$ cat src/rtl/alu_pkg.sv
// Shared ALU definitions: operation codes used by the ID-stage decoder and the
// execute unit, plus the execute-unit state encoding.
package alu_pkg;

  localparam logic [3:0] ALU_OP_ADD         = 4'd0;
  localparam logic [3:0] ALU_OP_SUB         = 4'd1;
  localparam logic [3:0] ALU_OP_AND         = 4'd2;
  localparam logic [3:0] ALU_OP_OR          = 4'd3;
  localparam logic [3:0] ALU_OP_XOR         = 4'd4;
  localparam logic [3:0] ALU_OP_LT          = 4'd5;
  localparam logic [3:0] ALU_OP_NONE        = 4'd6;
  localparam logic [3:0] ALU_OP_SHIFT_LEFT  = 4'd7;
  localparam logic [3:0] ALU_OP_SHIFT_RIGHT = 4'd8;

  typedef enum logic [1:0] {
    ST_IDLE  = 2'd0,
    ST_SHIFT = 2'd1,
    ST_DONE  = 2'd2
  } alu_state_t;

  function automatic logic is_shift_op(input logic [3:0] op);
    return (op == ALU_OP_SHIFT_LEFT) || (op == ALU_OP_SHIFT_RIGHT);
  endfunction

endpackage

$ cat src/rtl/alu_comb_core.sv
// Single-cycle ALU datapath: add/sub/logic/signed-compare. Pure combinational;
// the execute unit registers the result.
module alu_comb_core
  import alu_pkg::*;
#(
  parameter int WIDTH = 32
) (
  input  logic [3:0]       alu_op,
  input  logic [WIDTH-1:0] op_a,
  input  logic [WIDTH-1:0] op_b,
  output logic [WIDTH-1:0] result
);

  logic [WIDTH-1:0] and_vec;
  logic [WIDTH-1:0] or_vec;
  logic [WIDTH-1:0] xor_vec;
  logic             lt_bit;

  genvar gi;
  generate
    for (gi = 0; gi < WIDTH; gi++) begin : g_bitwise
      assign and_vec[gi] = op_a[gi] & op_b[gi];
      assign or_vec[gi]  = op_a[gi] | op_b[gi];
      assign xor_vec[gi] = op_a[gi] ^ op_b[gi];
    end
  endgenerate

  assign lt_bit = $signed(op_a) < $signed(op_b);

  // Shift codes and undefined codes fall to zero; shifts are handled by the parent.
  always_comb begin
    result = '0;
    case (alu_op)
      ALU_OP_ADD: result = op_a + op_b;
      ALU_OP_SUB: result = op_a - op_b;
      ALU_OP_AND: result = and_vec;
      ALU_OP_OR:  result = or_vec;
      ALU_OP_XOR: result = xor_vec;
      ALU_OP_LT:  result = {{(WIDTH-1){1'b0}}, lt_bit};
      default:    result = '0;
    endcase
  end

endmodule

$ cat src/rtl/alu_exec_unit.sv
// Execute-stage ALU: valid/ready input, single-cycle logic/arith ops, iterative
// one-bit-per-cycle shifts, result held until the downstream stage accepts it.
module alu_exec_unit
  import alu_pkg::*;
#(
  parameter int WIDTH   = 32,
  parameter int SHAMT_W = 5
) (
  input  logic             clk,
  input  logic             rst,
  input  logic             in_valid,
  output logic             in_ready,
  input  logic [3:0]       alu_op,
  input  logic [WIDTH-1:0] op_a,
  input  logic [WIDTH-1:0] op_b,
  output logic             out_valid,
  input  logic             out_ready,
  output logic [WIDTH-1:0] result,
  output logic             zero
);

  alu_state_t           state_reg;
  logic [WIDTH-1:0]     acc_reg;
  logic [SHAMT_W-1:0]   cnt_reg;
  logic                 dir_right_reg;
  logic [WIDTH-1:0]     result_reg;
  logic                 zero_reg;
  logic                 in_ready_reg;
  logic                 out_valid_reg;
  logic [WIDTH-1:0]     core_result;

  alu_comb_core #(
    .WIDTH(WIDTH)
  ) u_core (
    .alu_op(alu_op),
    .op_a  (op_a),
    .op_b  (op_b),
    .result(core_result)
  );

  always_ff @(posedge clk) begin
    if (rst) begin
      state_reg     <= ST_IDLE;
      acc_reg       <= '0;
      cnt_reg       <= '0;
      dir_right_reg <= 1'b0;
      result_reg    <= '0;
      zero_reg      <= 1'b1;
      in_ready_reg  <= 1'b1;
      out_valid_reg <= 1'b0;
    end else begin
      case (state_reg)
        ST_IDLE: begin
          if (in_valid) begin
            in_ready_reg <= 1'b0;
            if (is_shift_op(alu_op)) begin
              acc_reg       <= op_a;
              cnt_reg       <= op_b[SHAMT_W-1:0];
              dir_right_reg <= (alu_op == ALU_OP_SHIFT_RIGHT);
              state_reg     <= ST_SHIFT;
            end else begin
              result_reg    <= core_result;
              zero_reg      <= (core_result == '0);
              out_valid_reg <= 1'b1;
              state_reg     <= ST_DONE;
            end
          end
        end
        ST_SHIFT: begin
          // The cnt==0 edge only publishes, so shamt N costs N+1 cycles here.
          if (cnt_reg == '0) begin
            result_reg    <= acc_reg;
            zero_reg      <= (acc_reg == '0);
            out_valid_reg <= 1'b1;
            state_reg     <= ST_DONE;
          end else begin
            acc_reg <= dir_right_reg ? (acc_reg >> 1) : (acc_reg << 1);
            cnt_reg <= cnt_reg - {{(SHAMT_W-1){1'b0}}, 1'b1};
          end
        end
        ST_DONE: begin
          if (out_ready) begin
            out_valid_reg <= 1'b0;
            in_ready_reg  <= 1'b1;
            state_reg     <= ST_IDLE;
          end
        end
        default: begin
          out_valid_reg <= 1'b0;
          in_ready_reg  <= 1'b1;
          state_reg     <= ST_IDLE;
        end
      endcase
    end
  end

  assign in_ready  = in_ready_reg;
  assign out_valid = out_valid_reg;
  assign result    = result_reg;
  assign zero      = zero_reg;

endmodule

$ cat config.mk
export PLATFORM = asap7
export DESIGN_NAME = alu_exec_unit
export DESIGN_NICKNAME = d
export VERILOG_FILES = /design/src/rtl/alu_pkg.sv /design/src/rtl/alu_comb_core.sv /design/src/rtl/alu_exec_unit.sv
export SDC_FILE = /design/constraint.sdc
export NUM_CORES = 1
export LEC_CHECK = 0
export BUFFER_PORTS_ARGS = -buffer_cell BUFx4_ASAP7_75t_R
export CORE_MARGIN = 1
export CORE_UTILIZATION = 40
export CORNER = WC
export DETAILED_ROUTE_END_ITERATION = 7
export HOLD_SLACK_MARGIN = 5.0
export PLACE_DENSITY = 0.57
export SYNTH_ARGS = -nofsm -noshare
export SYNTH_HDL_FRONTEND = slang
export SYNTH_SLANG_ARGS = --single-unit
$ cat constraint.sdc
# times in ps, capacitances in fF
create_clock -name clk -period 2390 [get_ports clk]
set_input_delay 239 -clock clk [delete_from_list [all_inputs] [get_ports clk]]
set_output_delay 239 -clock clk [all_outputs]
set_load 5 [all_outputs]
Word-level counts from Yosys, hierarchy flattened

Index checks and enable logic that the tools add are counted.

Equality and inequality tests: 15
Shifts and indexed selects: 0
Mux-type cells: 31
Add/sub/neg operators: 3
Reductions and logical operators: 13
$mul: 0
Order comparisons: 1
Bitwise logic cells: 97
Div/mod/pow operators: 0

Operator list:

| cell                                                                | count |
|---|---|
| 32-bit 2-to-1 mux                                                   | 7 |
| 32-bit case mux with 6 select lines                                 | 1 |
| 32-bit case mux with 2 select lines                                 | 2 |
| 32-bit zero test                                                    | 2 |
| 32-bit adder                                                        | 1 |
| 1-bit bitwise AND                                                   | 32 |
| 32-bit less-than comparator                                         | 1 |
| 1-bit OR                                                            | 32 |
| 32-bit subtractor                                                   | 1 |
| 1-bit bitwise XOR                                                   | 32 |
| 5-bit 2-to-1 mux                                                    | 3 |
| 4-bit by 3-bit == test with 1-bit output (second input constant)    | 3 |
| 2-bit inequality test (second input constant)                       | 6 |
| 4-bit AND reduction                                                 | 3 |
| 5-bit case mux with 2 select lines                                  | 1 |
| 1-bit 2-to-1 mux                                                    | 9 |
| 3-bit AND reduction                                                 | 3 |
| 4-bit by 2-bit == test with 1-bit output (second input constant)    | 2 |
| 2-bit 2-to-1 mux                                                    | 4 |
| 1-bit case mux with 3 select lines                                  | 2 |
| 2-bit case mux with 3 select lines                                  | 1 |
| 5-bit zero test                                                     | 1 |
| 5-bit by 1-bit subtractor with 5-bit output (second input constant) | 1 |
| 4-bit by 1-bit == test with 1-bit output (second input constant)    | 1 |
| other kinds (9)                                                     | 9 |

Bits of input ports: 72
Logic and storage cells: 168
Latch bits: 0
Memory bits (read-only): 0
Flip-flop bits (word level): 75
RAM bits: 0
Memories: 0

Longest topological paths before layout

Gate-level depths: netlist (run 1).

Word-level depth: 6
Gate-level depth with buffers: 24
Depth with buffers taken out: 22

Hierarchy

A second synthesis (run 1) with hierarchy kept.

Cell total of the unflattened synthesis: 1415
Area, all modules: 154.490 µm²

Modules (own cells, without submodules):

| module        | instances | area each (µm²) | cells each |
|---|---|---|---|
| alu_comb_core | 1         | 81.998          | 772 |
| alu_exec_unit | 1         | 72.492          | 643 |

Worst setup path after synthesis (run 1)

OpenSTA, ideal clock, no wires.

Path type: input port to flip-flop
Start: in op_b[2]
End: reg zero_reg (netlist: zero)
Setup slack: 1173.7 ps
Stages: 24
Setup time: 29.4 ps
Data required time: 2360.6 ps
Arrival time: 1186.9 ps
Cell sequence: BUFx6f > INVx1 > NAND2x1 > AO222x2 > OA211x2 > OA21x2 > OA211x2 > BUFx6f > OA21x2 > OA31x2 > MAJx2 > MAJx2 > FAx1 > INVx1 > AND4x1 > AOI221x1 > AND4x1 > AND3x1 > OA211x2 > AND4x1 > AND5x1 > AND4x1 > AND5x1 > AO221x2

Longest elaborated chain between the ends: 6

RTL lines:

| item                                            | line                | source |
|---|---|---|
| from (decl)                                     | alu_exec_unit.sv:15 | `input logic [WIDTH-1:0] op_b,` |
| 32-bit subtractor, or another cell as far along | alu_comb_core.sv:35 | `ALU_OP_SUB: result = op_a - op_b;` |
| 32-bit case mux with 6 select lines (*)         | alu_comb_core.sv:33 | `case (alu_op)` |
| 32-bit zero test (*)                            | alu_exec_unit.sv:63 | `zero_reg <= (core_result == '0);` |
| 1-bit 2-to-1 mux (*)                            | alu_exec_unit.sv:56 | `if (is_shift_op(alu_op)) begin` |
| 1-bit 2-to-1 mux (*)                            | alu_exec_unit.sv:54 | `if (in_valid) begin` |
| 1-bit case mux with 2 select lines (*)          | alu_exec_unit.sv:52 | `case (state_reg)` |
| to (signal assigned)                            | alu_exec_unit.sv:63 |  |
| to (signal assigned)                            | alu_exec_unit.sv:73 | `zero_reg <= (acc_reg == '0);` |
| to (decl)                                       | alu_exec_unit.sv:27 | `logic zero_reg;` |

Every way passes the cells marked *; elsewhere a longest branch is shown, timed or not. The select of a mux whose other input is x is not followed.
A chain may end at the register's enable or synchronous reset.

Worst setup path in the final report (run 1)

Same ends and word-level chain as after synthesis.

==> results of run 1 <==
==> final timing paths <==
path,depth (start not counted),endpoint,slack [ps],from
worst max-delay path,23,zero,1206,op_b[2]
worst min-delay path,1,result[14],85,result[14]
worst max register to register,13,zero,1487,state_reg[0]
worst min register to register,1,result[14],85,result[14]
==> cell usage after synthesis, drive strengths merged, types with 12 or more instances <==
library cell	instances
AO21	148
NOR2	26
XNOR2	27
OAI21	33
OA211	128
AND4	27
DFFHQN	75
OA21	60
XOR2	29
AOI21	26
MAJ	59
BUF	153
OR3	64
AO31	12
AO221	24
AOI211	34
OR2	36
INV	132
AND3	47
NAND2	109
AND2	94
==> final cells by class <==
class,instances,area (µm²)
repair buffers,121,11.91
well taps,146,4.257
flip-flops and latches,75,21.88
clock buffers,14,1.910
clock inverters,1,0.1166
inverters,132,5.861
multi-input cells,1062,117.9
fillers,2133,226.7
==> worst register-to-register path, delay by kind of cell, from the launching register on <==
kind,cells,stage delay [ps]
DFF,1,79
buffers and inverters,2,189
and+or+nand+nor,7,417
AOI/OAI and AO/OA,4,197
==> routing by layer <==
layer	GRT usage [%]	vias up	wire [µm]	part of all wire, %
M7	0	-	0	0
M6	0	0	0	0
M5	1.695	0	75	1.6
M4	2.528	82	435	9.5
M3	21.76	791	2169	48
M2	27.66	7335	1881	41
M1	-	5021	-	-
==> cells by family after synthesis <==
family,Yosys count,share of synthesized area (%)
flip-flops,75,13.85
adder cells (fa/ha/maj),62,5.289
AO/OA/AOI/OAI,515,38.92
buffers and inverters,285,11.50
XOR/XNOR,56,5.723
AND/OR/NAND/NOR,429,24.72
==> power breakdown <==
part           internal, mW  switching [mW]
clock                0.0120          0.0106
sequential           0.0328         0.00216
combinational        0.0291          0.0329
total                0.0739          0.0456
==> flow_summary.yaml, run 1 <==
setup_path:
  cp_slowest_stage_delay_ps: 73
  cp_cell_sequence: "BUFx4, INVx1, NAND2x1, AO222x2, OA211x2, OA21x2, OA211x2, OA21x2, OA31x2, MAJx2, MAJx2, FAx1, INVx1, AND4x1, AOI221x1, AND4x1, AND3x1, OA211x2, AND4x1, AND5x1, AND4x1, AND5x1, AO221x2"
  startpoint_type: "primary input"
  arrival_ps: 1254
  critPathTopFamily: "compound AO/OA/AOI/OAI gates"
  cpMostUsedCell: "AND4x1"
  critPathBufInv: 3
  crit_type: "in -> reg"
  cp_max_fo: 9
  critPathCaptureType: "flip-flop"
  cpMaxStageDelayCell: "AO222x2"
  required_ps: 2461
clock_network:
  numClockSinks: 75
  cts_buffers: 9
  cts_tree: "done"
  hold_buffers: 0
  cts-root-buf: "BUFx4"
  cts_resized: 0
  clk_latency_ps: 94
  h-tree-depth: 3
  cts_buffer_depth: 2
  clk_pin_slew_ps: 36
  cts_setup_buffers: 0
floorplan:
  std_cell_rows: 73
  die_area_um2: 478.4
  initial_core_util_pct: 40.44
  dieWidth_um: 21.87
  coreArea_um2: 390.6
  io_pins: 107
  die_y_um: 21.87
global_routing:
  overflow: 0
  grt_usage_pct: 11.07
  grt_pass1_vias: 11460
  grt_max_degree: 48
  grt_first_pass_wirelength_um: 6685
timing:
  finalCritPeriodShare_pct: 49.53
  setup-tns-final_ps: 0
  grt_setup_unrepaired: "no"
  finalCriticalPeriod_ps: 1184
  fin_ws_ps: 1206
  hold_ws_ps: 85.16
  tightestPinTransition_ps: 252.9
  skew_ps: 7.528
  setup_viol: 0
  fmax_mhz: 844.8
  worst_slew_margin_rel_pct: 20.98
  hold_violations: 0
  maxSlewViolCount: 0
logic_synthesis:
  yosys_warnings: 1
  synthesis.area_um2: 158.0
  yosysSeqAreaShare_pct: 13.85
  yosys.area.top_type: "DFFHQNx1"
  synth_area_per_cell_um2: 0.1111
  synth_top_cell_area_share_pct: 13.85
  yosysUniqueCellTypes: 50
  synthArstFlopShare_pct: 0
  syn_inst: 1422
  synthFlopType: "DFFHQNx1"
  syn-num-nets: 1497
  synth_seq_cells: 75
  synth.area.top_cells: "DFFHQNx1 14%, OA211x2 9.5%, AO21x1 8.0%"
finish:
  final_common_cell: "AO21x1"
  final_cell_mix: "145 x AO21x1, 128 x INVx1, 128 x OA211x2"
  diodes: 0
  area_growth_pct: 3.738
  postLayoutCellArea_um2: 163.9
  final_layout_size_suffix_gt1_share_pct: 43.13
  fin_nets: 1476
  fin_util_pct: 41.95
  fin_cells: 1551
power:
  leakagePower_nw: 1928
  power_mw: 0.1215
  ir_drop_mv: 0.2948
  power_density_nw_per_um2: 741.3
drt:
  dr.pass1.iters: 5
  drtIter0Drc: 327
  vias: 13230
  via_per_inst: 8.529
  wire_per_inst_um: 2.941
  routed_wl_um: 4561
  drc_errors: 0
  ant_nets: 0
placed_design:
  io_buffers: 106
  pre_cts_ws_ps: 1109
  placed_area_um2: 161.8
  gp_congestion: 0.6155
  dp_hpwl_um: 3605
  placedCellCount: 1536
outcome:
  status: "complete, no violations"
flow_run:
  drv_cap: 0
worst_hold_path:
  hp-class: "reg -> reg"
Note: power is estimated with default switching activity, not from simulation.
==> run 2: changes to the inputs <==
--- a/config.mk
+++ b/config.mk
@@ -11,7 +11,7 @@
 export CORNER = WC
 export DETAILED_ROUTE_END_ITERATION = 7
 export HOLD_SLACK_MARGIN = 5.0
-export PLACE_DENSITY = 0.57
+export PLACE_DENSITY = 0.59
 export SYNTH_ARGS = -nofsm -noshare
 export SYNTH_HDL_FRONTEND = slang
 export SYNTH_SLANG_ARGS = --single-unit
==> constraint.sdc (replaced) <==
# times in ps, capacitances in fF
create_clock -name clk -period 990 [get_ports clk]
set_input_delay 99 -clock clk [delete_from_list [all_inputs] [get_ports clk]]
set_output_delay 99 -clock clk [all_outputs]
set_load 5 [all_outputs]
==> run 2 against run 1 <==
Flip-flop and latch count unchanged. Largest power group unchanged. Final cell count increased by 7.9%. Worst hold slack got worse by 10 ps. Core utilization increased by 2.3 points. Die area unchanged. Via count increased by 5.7%. Critical endpoint unchanged.
==> flow_summary.yaml, run 2 (synthesis gave the netlist of run 1 again) <==
timing:
  hold_violations: 0
  skew_ps: 7.939
  hold_ws_ps: 74.67
  worst_slew_margin_rel_pct: 16.95
  tightestPinTransition_ps: 265.8
  setup_viol: 0
  grt_setup_unrepaired: "no"
  maxSlewViolCount: 0
  finalCriticalPeriod_ps: 965.2
  finalCritPeriodShare_pct: 97.49
  fmax_mhz: 1036
clock_network:
  h-tree-depth: 3
  clk_latency_ps: 95
  cts-root-buf: "BUFx4"
  numClockSinks: 75
  cts_buffers: 9
  cts_setup_buffers: 0
  cts_buffer_depth: 2
  cts_tree: "done"
  hold_buffers: 0
  clk_pin_slew_ps: 38
  cts_resized: 0
drt:
  dr.pass1.iters: 5
  ant_nets: 0
  drtIter0Drc: 427
  routed_wl_um: 4569
  drc_errors: 0
  via_per_inst: 8.353
  vias: 13980
  wire_per_inst_um: 2.729
finish:
  postLayoutCellArea_um2: 172.7
  area_growth_pct: 9.359
  final_cell_mix: "145 x AO21x1, 130 x BUFx2, 128 x OA211x2"
  diodes: 0
  final_common_cell: "AO21x1"
  fin_nets: 1599
  fin_util_pct: 44.22
  final_layout_size_suffix_gt1_share_pct: 47.84
  fill_cells: 2156
power:
  power_frac_seq_pct: 28.9
  pwr-share-comb_pct: 54.5
  power_density_nw_per_um2: 1697
  leakagePower_nw: 2046
  clockPowerShare_pct: 16.6
  switchingPower_mw: 0.1121
  p_sw_share_pct: 38.24
  p_int_mw: 0.1790
  ir_drop_mv: 0.7155
floorplan:
  io_pins: 107
  initial_core_util_pct: 40.44
  std_cell_rows: 73
  coreArea_um2: 390.6
  die_y_um: 21.87
  die_area_um2: 478.4
  dieWidth_um: 21.87
setup_path:
  critPathCaptureType: "flip-flop"
  crit_type: "in -> reg"
  required_ps: 1060
  startpoint_type: "primary input"
  cp_max_fo: 3
  arrival_ps: 1035
global_routing:
  grt_pass1_vias: 11960
  grt_max_degree: 54
  grt_first_pass_wirelength_um: 6774
  overflow: 0
  grt_usage_pct: 11.15
outcome:
  status: "complete, no violations"
worst_hold_path:
  hp-class: "in -> reg"
placed_design:
  gp_congestion: 0.6120
  io_buffers: 106
  placed_area_um2: 171.0
  dp_hpwl_um: 3674
flow_run:
  drv_cap: 0
-- run 2: worst max-delay path: stages --
cell and delay (ps):
BUFx4 33, INVx3 13, OA21x2 35, AO222x2 66
OA211x2 53, OA21x2 42, OA211x2 52, OA21x2 43
OA31x2 39, MAJx2 42, MAJx2 48, FAx1 33
INVx1 19, AND4x1 29, AOI221x1 29, AND4x1 49
AND3x1 35, OA211x2 41, AND4x1 42, AND5x1 54
AND4x1 42, AND5x1 53, AO221x2 41
-- run 2: final cells by class --
class                           count  area [µm²]  share of cell area [%]
Clock buffer                       13       1.560                  0.9031
Clock inverter                      2      0.1895                  0.1097
Inverter                          132       5.876                   3.401
Multi-Input combinational cell   1062       118.0                   68.30
Sequential cell                    75       21.88                   12.67
Tap cell                          146       4.257                   2.465
Timing Repair Buffer              244       21.00                   12.15
-- run 2: path summary, 6_finish.rpt --
| check | start | end | slack, ps | cells past startpoint |
|---|---|---|---|---|
| worst max-delay path | op_a[2] | zero | 25 | 23 |
| worst min-delay path | rst | acc_reg[0] | 75 | 2 |
| worst max register to register | cnt_reg[0] | zero | 234 | 12 |
| worst min register to register | result[15] | result[15] | 85 | 1 |
-- run 2: per-stage QoR --
stage / power, mW / TNS [ps] / setup slack, ps / std cells
floorplan: 0.2128 / -59.29 / -59.29 / 1422
global placement: 0.2455 / -62.18 / -62.18 / 1659
detailed placement: 0.2463 / -70.31 / -70.31 / 1659
CTS: 0.2921 / 0 / 28.41 / 1674
global route: 0.3021 / 0 / 9.001 / 1674
finish: 0.2932 / 0 / 24.85 / 1674
-- run 2: power groups by stage --
stage / Combinational, mW / Clock, mW / Sequential, mW
finish: 0.160 / 0.0486 / 0.0848
global route: 0.166 / 0.0509 / 0.0852
CTS: 0.159 / 0.0483 / 0.0848
detailed placement: 0.159 / 0 / 0.0876
global placement: 0.158 / 0 / 0.0876
floorplan: 0.127 / 0 / 0.0862
-- run 2: routing by layer --
layer,vias up,routed length [µm],share of wire (%),global-route usage [%]
M7,-,0,0,0
M2,7718,1845,40,28.47
M3,914,2167,47,22.00
M4,82,492,11,2.116
M6,0,0,0,0
M1,5267,-,-,-
M5,2,64,1.4,1.351
